--- config.mk ---
export PLATFORM = ihp-sg13g2
export DESIGN_NAME = wsg_nch_seq_flat
export DESIGN_NICKNAME = d
export VERILOG_FILES = /design/src/rtl/wsg_nch_seq_if.sv /design/src/rtl/wsg_nch_seq.sv /design/src/flat_wrapper.sv
export SDC_FILE = /design/constraint.sdc
export NUM_CORES = 1
export LEC_CHECK = 0
export BUFFER_PORTS_ARGS = -buffer_cell sg13g2_buf_2
export CORE_ASPECT_RATIO = 1.75
export CORE_MARGIN = 20
export CORE_UTILIZATION = 55
export DETAILED_ROUTE_END_ITERATION = 16
export GPL_ROUTABILITY_DRIVEN = 0
export GPL_TIMING_DRIVEN = 0
export PLACE_DENSITY = 0.76
export RECOVER_POWER = 50
export SLEW_MARGIN = 20
export SYNTH_ARGS = -nofsm -noshare
export SYNTH_HDL_FRONTEND = slang
export SYNTH_SLANG_ARGS = --single-unit
--- constraint.sdc ---
create_clock -name CLK48M -period 2.5 [get_ports CLK48M]
set_input_delay 0.125 -clock CLK48M [delete_from_list [all_inputs] [get_ports CLK48M]]
set_output_delay 0.125 -clock CLK48M [all_outputs]
set_load 0.02 [all_outputs]
--- src/rtl/wsg_nch_seq_if.sv ---
// Bus bundle for wsg_nch_seq: CPU register-write port, shared wave ROM port and mixed PCM output.
interface wsg_nch_seq_if #(
  parameter int NCH = 8,
  parameter int FW  = 20,
  parameter int WW  = 3,
  parameter int OW  = 10
);
  localparam int CHW = (NCH > 1) ? $clog2(NCH) : 1;

  logic             CPU_WE;
  logic [CHW-1:0]   CPU_CH;
  logic [1:0]       CPU_SEL;
  logic [FW-1:0]    CPU_DATA;
  logic [WW+4:0]    WROM_ADDR;
  logic [3:0]       WROM_DATA;
  logic [OW-1:0]    PCM_OUT;
  logic             PCM_VALID;
  logic             BUSY;

  modport slave (
    input  CPU_WE, CPU_CH, CPU_SEL, CPU_DATA, WROM_DATA,
    output WROM_ADDR, PCM_OUT, PCM_VALID, BUSY
  );

  modport master (
    output CPU_WE, CPU_CH, CPU_SEL, CPU_DATA, WROM_DATA,
    input  WROM_ADDR, PCM_OUT, PCM_VALID, BUSY
  );
endinterface

--- src/rtl/wsg_nch_seq.sv ---
// N-channel wavetable sound generator: channels share one wave ROM port, scanned once per sample tick,
// products summed into a wide mix and saturated onto the PCM output.
//
//   state   | meaning
//   --------+-----------------------------------------------------------
//   S_IDLE  | waiting for the sample tick from the divider
//   S_SCAN  | one channel per cycle: advance phase, issue ROM address, mix previous product
//   S_DRAIN | mix the final channel's product, load saturated PCM word
//   S_OUT   | PCM_VALID high for one cycle, then back to idle
module wsg_nch_seq #(
  parameter int NCH = 8,
  parameter int FW  = 20,
  parameter int WW  = 3,
  parameter int VW  = 4,
  parameter int OW  = 10,
  parameter int DIV = 500
) (
  input  logic          CLK48M,
  input  logic          RESET_N,
  wsg_nch_seq_if.slave  bus
);
  localparam int CHW = (NCH > 1) ? $clog2(NCH) : 1;
  localparam int MW  = VW + 4 + $clog2(NCH) + 1;
  localparam int PW  = VW + 4;
  localparam int DW  = $clog2(DIV);
  localparam int AW  = WW + 5;

  localparam logic [1:0] S_IDLE  = 2'd0;
  localparam logic [1:0] S_SCAN  = 2'd1;
  localparam logic [1:0] S_DRAIN = 2'd2;
  localparam logic [1:0] S_OUT   = 2'd3;

  if (DIV < NCH + 4 || NCH > 16 || NCH < 1 || FW < 5) begin : g_param_check
    $error("wsg_nch_seq: illegal parameters (need 1<=NCH<=16, DIV>=NCH+4, FW>=5)");
  end

  logic [WW-1:0]  wave_q [NCH];
  logic [WW-1:0]  wave_d [NCH];
  logic [VW-1:0]  vol_q  [NCH];
  logic [VW-1:0]  vol_d  [NCH];
  logic [FW-1:0]  freq_q [NCH];
  logic [FW-1:0]  freq_d [NCH];
  logic [FW-1:0]  acc_q  [NCH];
  logic [FW-1:0]  acc_d  [NCH];

  logic [DW-1:0]  cnt_q, cnt_d;
  logic [1:0]     state_q, state_d;
  logic [CHW-1:0] ch_q, ch_d;
  logic [MW-1:0]  mix_q, mix_d;
  logic [AW-1:0]  addr_q, addr_d;
  logic [OW-1:0]  pcm_q, pcm_d;
  logic           valid_q, valid_d;
  logic           p_vld_q, p_vld_d;
  logic [VW-1:0]  p_vol_q, p_vol_d;
  logic           p_gate_q, p_gate_d;

  logic           tick;
  logic           ch_ok;
  logic [FW-1:0]  acc_new;
  logic [PW-1:0]  prod;
  logic [MW-1:0]  mix_acc;
  logic [OW-1:0]  sat_val;

  assign tick = (cnt_q == DW'(DIV - 1));

  if (NCH == (1 << CHW)) begin : g_ch_full
    assign ch_ok = 1'b1;
  end else begin : g_ch_part
    assign ch_ok = (bus.CPU_CH < CHW'(NCH));
  end

  // Volume and frequency-gate are captured at issue time, so stage 2 sees the pre-write values.
  assign prod    = p_gate_q ? (PW'(p_vol_q) * PW'(bus.WROM_DATA)) : '0;
  assign mix_acc = mix_q + MW'(prod);

  if (MW > OW) begin : g_sat
    assign sat_val = (|mix_acc[MW-1:OW]) ? '1 : mix_acc[OW-1:0];
  end else begin : g_nosat
    assign sat_val = OW'(mix_acc);
  end

  always_comb begin
    wave_d   = wave_q;
    vol_d    = vol_q;
    freq_d   = freq_q;
    acc_d    = acc_q;
    cnt_d    = tick ? '0 : cnt_q + DW'(1);
    state_d  = state_q;
    ch_d     = ch_q;
    mix_d    = mix_q;
    addr_d   = addr_q;
    pcm_d    = pcm_q;
    valid_d  = 1'b0;
    p_vld_d  = 1'b0;
    p_vol_d  = p_vol_q;
    p_gate_d = p_gate_q;
    acc_new  = '0;

    if (bus.CPU_WE && ch_ok) begin
      case (bus.CPU_SEL)
        2'b00:   wave_d[bus.CPU_CH] = bus.CPU_DATA[WW-1:0];
        2'b01:   vol_d[bus.CPU_CH]  = bus.CPU_DATA[VW-1:0];
        2'b10:   freq_d[bus.CPU_CH] = bus.CPU_DATA;
        default: ;
      endcase
    end

    case (state_q)
      S_IDLE: begin
        if (tick) begin
          state_d = S_SCAN;
          ch_d    = '0;
          mix_d   = '0;
        end
      end
      S_SCAN: begin
        acc_new     = acc_q[ch_q] + freq_q[ch_q];
        acc_d[ch_q] = acc_new;
        addr_d      = {wave_q[ch_q], acc_new[FW-1:FW-5]};
        p_vld_d     = 1'b1;
        p_vol_d     = vol_q[ch_q];
        p_gate_d    = |freq_q[ch_q];
        if (p_vld_q) mix_d = mix_acc;
        if (ch_q == CHW'(NCH - 1)) state_d = S_DRAIN;
        else                       ch_d    = ch_q + CHW'(1);
      end
      S_DRAIN: begin
        mix_d   = mix_acc;
        pcm_d   = sat_val;
        valid_d = 1'b1;
        state_d = S_OUT;
      end
      default: state_d = S_IDLE;
    endcase
  end

  always_ff @(posedge CLK48M) begin
    if (!RESET_N) begin
      for (int i = 0; i < NCH; i++) begin
        wave_q[i] <= '0;
        vol_q[i]  <= '0;
        freq_q[i] <= '0;
        acc_q[i]  <= '0;
      end
      cnt_q    <= '0;
      state_q  <= S_IDLE;
      ch_q     <= '0;
      mix_q    <= '0;
      addr_q   <= '0;
      pcm_q    <= '0;
      valid_q  <= 1'b0;
      p_vld_q  <= 1'b0;
      p_vol_q  <= '0;
      p_gate_q <= 1'b0;
    end else begin
      wave_q   <= wave_d;
      vol_q    <= vol_d;
      freq_q   <= freq_d;
      acc_q    <= acc_d;
      cnt_q    <= cnt_d;
      state_q  <= state_d;
      ch_q     <= ch_d;
      mix_q    <= mix_d;
      addr_q   <= addr_d;
      pcm_q    <= pcm_d;
      valid_q  <= valid_d;
      p_vld_q  <= p_vld_d;
      p_vol_q  <= p_vol_d;
      p_gate_q <= p_gate_d;
    end
  end

  assign bus.WROM_ADDR = addr_q;
  assign bus.PCM_OUT   = pcm_q;
  assign bus.PCM_VALID = valid_q;
  assign bus.BUSY      = (state_q != S_IDLE);

endmodule
--- src/flat_wrapper.sv ---
// flat-port wrapper written by rule: the top's interface ports become plain ports
module wsg_nch_seq_flat 
#(
  parameter int NCH = 8,
  parameter int FW  = 20,
  parameter int WW  = 3,
  parameter int VW  = 4,
  parameter int OW  = 10,
  parameter int DIV = 500
)
  (CLK48M, RESET_N, bus_CPU_WE, bus_CPU_CH, bus_CPU_SEL, bus_CPU_DATA, bus_WROM_DATA, bus_WROM_ADDR, bus_PCM_OUT, bus_PCM_VALID, bus_BUSY);
  wsg_nch_seq_if #(.NCH(NCH), .FW(FW), .WW(WW), .OW(OW)) bus_i ();
  input  logic CLK48M;
  input  logic RESET_N;
  input wire logic [$bits(bus_i.CPU_WE)-1:0] bus_CPU_WE;
  input wire logic [$bits(bus_i.CPU_CH)-1:0] bus_CPU_CH;
  input wire logic [$bits(bus_i.CPU_SEL)-1:0] bus_CPU_SEL;
  input wire logic [$bits(bus_i.CPU_DATA)-1:0] bus_CPU_DATA;
  input wire logic [$bits(bus_i.WROM_DATA)-1:0] bus_WROM_DATA;
  output wire logic [$bits(bus_i.WROM_ADDR)-1:0] bus_WROM_ADDR;
  output wire logic [$bits(bus_i.PCM_OUT)-1:0] bus_PCM_OUT;
  output wire logic [$bits(bus_i.PCM_VALID)-1:0] bus_PCM_VALID;
  output wire logic [$bits(bus_i.BUSY)-1:0] bus_BUSY;
  assign bus_i.CPU_WE = bus_CPU_WE;
  assign bus_i.CPU_CH = bus_CPU_CH;
  assign bus_i.CPU_SEL = bus_CPU_SEL;
  assign bus_i.CPU_DATA = bus_CPU_DATA;
  assign bus_i.WROM_DATA = bus_WROM_DATA;
  assign bus_WROM_ADDR = bus_i.WROM_ADDR;
  assign bus_PCM_OUT = bus_i.PCM_OUT;
  assign bus_PCM_VALID = bus_i.PCM_VALID;
  assign bus_BUSY = bus_i.BUSY;
  wsg_nch_seq #(.NCH(NCH), .FW(FW), .WW(WW), .VW(VW), .OW(OW), .DIV(DIV)) u_core (.CLK48M(CLK48M), .RESET_N(RESET_N), .bus(bus_i));
endmodule
==> results of run 1 <==
-- per-layer routing --
layer	routed length [um]	vias to the layer above	track usage, %
Metal1	-	10900	-
Metal2	60400	11300	39.7
Metal3	43300	1965	18.5
Metal4	21700	69	5.32
Metal5	384	-	0
-- layout make-up --
class	count	area [um2]	share of cell area [%]
multi-input cells	1894	20400	36.8
clock buffers	66	2990	5.41
flip-flops and latches	427	20900	37.8
plain buffers	310	3440	6.21
tie cells	427	3100	5.60
inverters	33	198	0.357
repair buffers	376	4350	7.85
-- Yosys cell counts (7+ instances only) --
| cell | n | area share [%] |
|---|---|---|
| xnor2_1 | 46 | 1.5 |
| buf_4 | 22 | 0.73 |
| nand4_1 | 12 | 0.30 |
| nand2_1 | 367 | 6.1 |
| a21oi_2 | 7 | 0.23 |
| mux4_1 | 64 | 5.6 |
| a21o_1 | 22 | 0.64 |
| nor2b_1 | 43 | 0.89 |
| nor3_1 | 20 | 0.41 |
| dfrbpq_1 | 427 | 48 |
| nor4_1 | 11 | 0.27 |
| a221oi_1 | 17 | 0.56 |
| nand2b_1 | 45 | 0.93 |
| xor2_1 | 22 | 0.73 |
| nor2_1 | 226 | 3.7 |
| buf_8 | 23 | 1.2 |
| inv_1 | 29 | 0.36 |
| a22oi_1 | 32 | 0.79 |
| a21oi_1 | 354 | 7.3 |
| buf_2 | 32 | 0.66 |
| nand3_1 | 40 | 0.83 |
| and2_1 | 59 | 1.2 |
| mux2_1 | 92 | 3.8 |
| or2_1 | 23 | 0.48 |
| buf_1 | 249 | 4.1 |
| o21ai_1 | 355 | 7.3 |
| nand3b_1 | 12 | 0.35 |
-- state kept, by name, summed over array words and instances, names as in the netlist, 2 cells and up --
register / cells
u_core.acc_q: 160
u_core.bus.PCM_OUT: 10
u_core.bus.WROM_ADDR: 8
u_core.mix_q: 12
u_core.ch_q: 3
u_core.state_q: 2
u_core.vol_q: 32
u_core.freq_q: 160
u_core.cnt_q: 9
u_core.p_vol_q: 4
u_core.wave_q: 24
-- kinds of logic (layout without fill, tap and decap cells) --
family | Yosys count | after routing | synth area share (%)
xor gates and xnor gates | 68 | 68 | 2.25
and+or+nand+nor | 881 | 881 | 16.2
other | 1 | 427 | 0.0165
DFF | 427 | 427 | 47.7
muxes | 158 | 158 | 9.45
buffers and inverters | 363 | 785 | 7.58
AOI/OAI and AO/OA | 787 | 787 | 16.9
-- where the power goes --
group | internal (mW) | switching (mW)
clock | 3.84 | 2.11
combinational | 0.101 | 0.362
sequential | 9.29 | 0.0107
total | 13.2 | 2.48
-- worst reg2reg max path: stages, from the launching register on --
cell and delay, ns:
dfrbpq_1 0.19, buf_8 0.09, buf_8 0.08, buf_8 0.11, mux2_1 0.23, mux2_1 0.14, a221oi_1 0.21, buf_2 0.15
nand2_2 0.08, nand3_1 0.06, buf_4 0.10, o21ai_1 0.09, o21ai_1 0.13, nand3_1 0.13, buf_4 0.11, o21ai_1 0.08
buf_2 0.12, a21oi_2 0.09, buf_1 0.09, nand3_1 0.05, nand4_1 0.15, buf_4 0.13, buf_16 0.09, a21oi_2 0.07
-- path summary, 6_finish.rpt --
check,start,end,depth (start not counted),slack (ns)
worst max-delay path,u_core.ch_q[0]$_SDFFE_PN0P_,u_core.acc_q[118]$_SDFFE_PN0P_,23,-0.38
worst min-delay path,bus_CPU_DATA[19],u_core.freq_q[39]$_SDFFE_PN0P_,3,0.11
worst max register to register,u_core.ch_q[0]$_SDFFE_PN0P_,u_core.acc_q[118]$_SDFFE_PN0P_,23,-0.38
worst min register to register,u_core.cnt_q[0]$_SDFF_PP0_,u_core.cnt_q[0]$_SDFF_PP0_,1,0.27
-- what timing repair did --
item                                    CTS  global route
hold buffers                              0             0
pin swaps                                43            83
gates resized for setup                 315           140
setup buffers                            85            68
cloned                                    0             0
endpoints found under the setup margin  194           169
-- through the flow --
step,setup slack (ns),std cells,hold slack [ns],util [%]
3_3_place_gp,-0.580,3135,0.267,59.8
5_1_grt,-0.486,3533,0.0807,70.1
3_5_place_dp,-2.34,3342,0.271,61.7
2_1_floorplan,0.221,3111,0.253,-
6_report,-0.384,3533,0.108,70.1
4_1_cts,-0.208,3483,0.0653,68.7
==> flow_summary_export.csv, run 1 <==
group,metric,value,unit
die,initial_core_util,55.6,%
die,num_rows,98,
layout,layout_commonest_cell,"buf_1",
setup_path,worstSetupStartpointType,"register",
timing,max_slew_margin,71.0,%
timing,tns,-22.28,ns
routing,drtAntennaViolNets,0,
layout,fillers,3544,
placed_design,hpwl,95700,um
die,core_area,0.0789,mm2
routing,drc,0,
setup_path,end_kind,"register",
setup_path,worstPathArrival,3.04,ns
logic_synthesis,ys_ff_latch,427,
timing,period_share,115,%
cts,max-clock-path-buffers,3,
cts,clockRootBuffer,"buf_16",
timing,max_freq,0.347,GHz
power_and_ir_drop,finalPower,15.7,mW
layout,n_antenna_cell,0,
die,die_h,414,um
setup_path,cp_cell_sequence,"buf_8 -> buf_8 -> buf_8 -> mux2_1 -> mux2_1 -> a221oi_1 -> buf_2 -> nand2_2 -> nand3_1 -> buf_4 -> o21ai_1 -> o21ai_1 -> nand3_1 -> buf_4 -> o21ai_1 -> buf_2 -> a21oi_2 -> buf_1 -> nand3_1 -> nand4_1 -> buf_4 -> buf_16 -> a21oi_2",
timing,grt_setup_unrepaired,"yes",
logic_synthesis,synth_cells,2685,
timing,drv_slew,0,
routing,first_iter_violations,2339,
cts,cts_tree,"built",
global_routing,grt_max_degree,9,
timing,fin_ws,-0.384,ns
global_routing,grt_overflow,0,
logic_synthesis,syn_area_per_cell,16.3,um2
placed_design,postPlaceCellArea,0.0487,mm2
logic_synthesis,synth_area,0.0439,mm2
outcome,status,"finished, violations left",
logic_synthesis,synth_cell_types,41,
placed_design,portBuffers,24,
timing,tightest_slew,0.726,ns
power_and_ir_drop,irDropWorstVdd,6720,uV
timing,setup_violations,89,
timing,hold_violations,0,
setup_path,slowest_delay,0.22,ns
logic_synthesis,synth_flop_cell,"dfrbpq_1",
cts,cts.sinks,427,
setup_path,worstPathRequired,2.65,ns
routing,drt-wirelength-per-cell,35.6,um
setup_path,critical_path_class,"register to register",
worst_hold_path,hold_class,"input port to register",
routing,wl,126000,um
global_routing,antenna_found_initial,0,
layout,design_area,0.0554,mm2
die,dieArea,0.105,mm2
routing,vias_per_cell,6.86,
timing,skew,0.0117,ns
cts,cts_inserted_buffers,63,
layout,final_cell_mix,"buf_1, tiehi, dfrbpq_1",
setup_path,crit_buf_inv,10,
logic_synthesis,yosysSeqAreaShare,47.7,%
global_routing,first_global_vias,22200,
cts,htree_levels,3,
cts,path_clk_slew,0.03,ns
power_and_ir_drop,leakage,1870,nW
global_routing,grt_pass1_wl,178000,um
layout,num-nets-final,3564,
timing,period_minus_slack,2.88,ns
layout,synthToLayoutAreaGrowth,26.1,%
global_routing,grt_use_total,15.1,%
layout,layout-drive-gt1-share,12.9,%
setup_path,path_max_fanout,8,
die,io_pins,52,
die,n_tap_cell,0,
power_and_ir_drop,power.density,284,mW/mm2
routing,drtPass1Iterations,5,
cts,clkLatencyLatePin,0.29,ns
setup_path,cp_top_family,"buffers and inverters",
logic_synthesis,yosys_warnings,1,
routing,dr_total_vias,24200,
setup_path,crit_slowest_cell,"mux2_1",
outcome,failed_checks,"setup timing",
job,cap_violations,0,
die,fp.dieW,254,um
timing,drv_fanout,0,
(Power assumes the default switching activity.)
==> inputs of run 2 (changes only) <==
Settings changed: CORE_UTILIZATION 55 to 40, PLACE_DENSITY 0.76 to 0.58, SKIP_LAST_GASP from default to 1.
Clock period 2.5 ns to 2.9 ns, I/O delays scaled along.
==> run 2 against run 1 <==
  * The run still ends with setup timing unresolved
  * Clock skew rose by 0.0036 ns
  * Total power fell by 14%
  * Sequential share of layout area rose by 1.0 points
  * Combinational power fell by 14%
  * Final cell count fell by 1.4%
  * Non-clock buffer count fell by 49
  * Clock-buffer cell count did not move
  * Via count fell by 4.6%
  * Register-to-register slack improved by 0.36 ns
  * Critical endpoint is now u_core.acc_q[34]$_SDFFE_PN0P_
  * Critical path type unchanged
==> flow_summary_export.csv, run 2 (synthesis gave the netlist of run 1 again) <==
group,metric,value,unit
outcome,status,"finished, violations left",
outcome,failed_checks,"setup timing",
die,fp.dieW,290,um
die,initial_core_util,40.4,%
layout,layout-drive-gt1-share,8.84,%
cts,cts.sinks,427,
routing,drtAntennaViolNets,0,
setup_path,cp-endpoint,"u_core.acc_q[34]$_SDFFE_PN0P_",
power_and_ir_drop,comb_power_share,2.9,%
timing,max_freq,0.342,GHz
routing,drt-wirelength-per-cell,37.1,um
die,num_rows,115,
placed_design,portBuffers,24,
routing,vias_per_cell,6.64,
setup_path,r2r_cells,19,
timing,hold_violations,0,
setup_path,worstPathArrival,3.09,ns
cts,clockRootBuffer,"buf_16",
cts,cts_inserted_buffers,63,
global_routing,grt_pass1_wl,181000,um
power_and_ir_drop,clock_power_share,37.9,%
setup_path,rrSetupSlack,-0.02,ns
layout,design_area,0.0539,mm2
routing,wl,129000,um
setup_path,end_kind,"register",
timing,grt_setup_unrepaired,"yes",
die,n_tap_cell,0,
setup_path,cp_common_cell,"buf_8",
cts,cts_tree,"built",
power_and_ir_drop,intPower,11.4,mW
routing,dr_total_vias,23100,
die,io_pins,52,
worst_hold_path,hold_class,"input port to register",
cts,htree_levels,3,
layout,final_cell_mix,"buf_1, tiehi, dfrbpq_1",
power_and_ir_drop,switching_share,15.8,%
die,dieArea,0.139,mm2
power_and_ir_drop,irDropWorstVdd,7260,uV
cts,path_clk_slew,0.03,ns
layout,reg_top3,"u_core.acc_q (160), u_core.freq_q (160), u_core.vol_q (32)",
power_and_ir_drop,leakage,3710,nW
power_and_ir_drop,switching_power,2.14,mW
setup_path,r2r-end,"u_core.acc_q[34]$_SDFFE_PN0P_",
die,core_area,0.109,mm2
timing,drv_fanout,0,
job,cap_violations,0,
setup_path,cp_cell_sequence,"buf_8 -> buf_8 -> buf_4 -> mux4_1 -> mux2_1 -> and2_1 -> buf_1 -> nor3_2 -> nand4_1 -> buf_2 -> buf_1 -> a22oi_1 -> nor4_2 -> nor3_2 -> mux2_1 -> or4_1 -> buf_8 -> a21oi_1 -> nor2_1",
setup_path,worstPathRequired,3.07,ns
cts,clkLatencyLatePin,0.30,ns
timing,period_share,101,%
setup_path,worstSetupStartpointType,"register",
setup_path,path_max_fanout,8,
timing,max_slew_margin,71.1,%
placed_design,hpwl,104000,um
power_and_ir_drop,power.density,251,mW/mm2
timing,drv_slew,0,
global_routing,antenna_found_initial,1,
layout,synthToLayoutAreaGrowth,22.8,%
timing,skew,0.0153,ns
placed_design,postPlaceCellArea,0.0487,mm2
setup_path,critical_path.startpoint,"u_core.ch_q[0]$_SDFFE_PN0P_",
die,die_h,478,um
routing,drtPass1Iterations,5,
power_and_ir_drop,p_seq_share,59.2,%
placed_design,place_inst,3342,
layout,fin_cells,3484,
global_routing,grt_max_degree,9,
global_routing,grt_use_total,11.8,%
timing,tns,-0.0972,ns
timing,period_minus_slack,2.92,ns
setup_path,critical_path_class,"register to register",
setup_path,slowest_delay,0.31,ns
layout,fillers,6352,
cts,max-clock-path-buffers,3,
global_routing,first_global_vias,21400,
routing,first_iter_violations,2163,
timing,fin_ws,-0.0214,ns
setup_path,rr_startpoint,"u_core.ch_q[0]$_SDFFE_PN0P_",
timing,tightest_slew,0.724,ns
power_and_ir_drop,finalPower,13.5,mW
layout,num-nets-final,3515,
layout,layout_commonest_cell,"buf_1",
global_routing,grt_overflow,0,
setup_path,crit_slowest_cell,"mux4_1",
routing,drc,0,
cts,hold_buffers,0,
timing,setup_violations,8,
layout,n_antenna_cell,0,
run 2: repair_timing:
item / in CTS / in global routing
pin swaps: 19 / 39
setup buffers: 31 / 57
cloned: 0 / 0
endpoints found under the setup margin: 187 / 142
gates resized for setup: 148 / 91
run 2: area by class of cell:
class	instances	area [um2]	share of cell area [%]
inverter	33	187	0.347
timing repair buffer	319	3440	6.39
tie	427	3100	5.75
multi-input combinational	1894	19900	36.9
sequential	427	20900	38.8
clock buffer	66	2990	5.56
buffer	318	3370	6.26
run 2: per-layer routing:
| layer | global-route usage [%] | wire length (um) |
|---|---|---|
| Metal2 | 32.7 | 69300 |
| Metal3 | 14.9 | 46200 |
| Metal4 | 1.89 | 13700 |
| Metal5 | 0 | 126 |
run 2: worst max-delay path: cells and delay by family, from the launching register on:
family	cells	cell delay (ns)
AND/OR/NAND/NOR	7	0.89
multiplexers	3	0.70
AO/OA/AOI/OAI	2	0.26
flip-flops	1	0.18
buffers and inverters	7	0.77
run 2: power groups by stage:
| stage | sequential, mW | clock (mW) | combinational, mW |
|---|---|---|---|
| after global placement | 8.08 | 0 | 0.339 |
| after detailed placement | 8.08 | 0 | 0.379 |
| after CTS | 8.02 | 5.14 | 0.381 |
| after floorplan | 8.08 | 0 | 0.223 |
| final | 8.02 | 5.13 | 0.397 |
| after global routing | 8.02 | 5.34 | 0.437 |
run 2: per-stage QoR:
step | util [%] | hold slack [ns] | setup WS [ns]
after floorplan | - | 0.253 | 0.621
after global placement | 43.4 | 0.267 | -0.312
after detailed placement | 44.8 | 0.268 | -2.73
after CTS | 48.4 | 0.0376 | -0.00274
after global routing | 49.6 | 0.0600 | -0.146
final | 49.6 | 0.120 | -0.0214
run 2: worst min path at each step:
stage | start | end | slack, ns | cells past startpoint
after global placement | u_core.cnt_q[0]$_SDFF_PP0_ | u_core.cnt_q[0]$_SDFF_PP0_ | 0.27 | 1
after floorplan | u_core.cnt_q[0]$_SDFF_PP0_ | u_core.cnt_q[0]$_SDFF_PP0_ | 0.25 | 1
after detailed placement | u_core.cnt_q[0]$_SDFF_PP0_ | u_core.cnt_q[0]$_SDFF_PP0_ | 0.27 | 1
after global routing | bus_CPU_DATA[3] | u_core.vol_q[27]$_SDFFE_PN0P_ | 0.06 | 3
after CTS | bus_CPU_DATA[3] | u_core.vol_q[27]$_SDFFE_PN0P_ | 0.04 | 3
final | bus_CPU_DATA[19] | u_core.freq_q[39]$_SDFFE_PN0P_ | 0.12 | 3
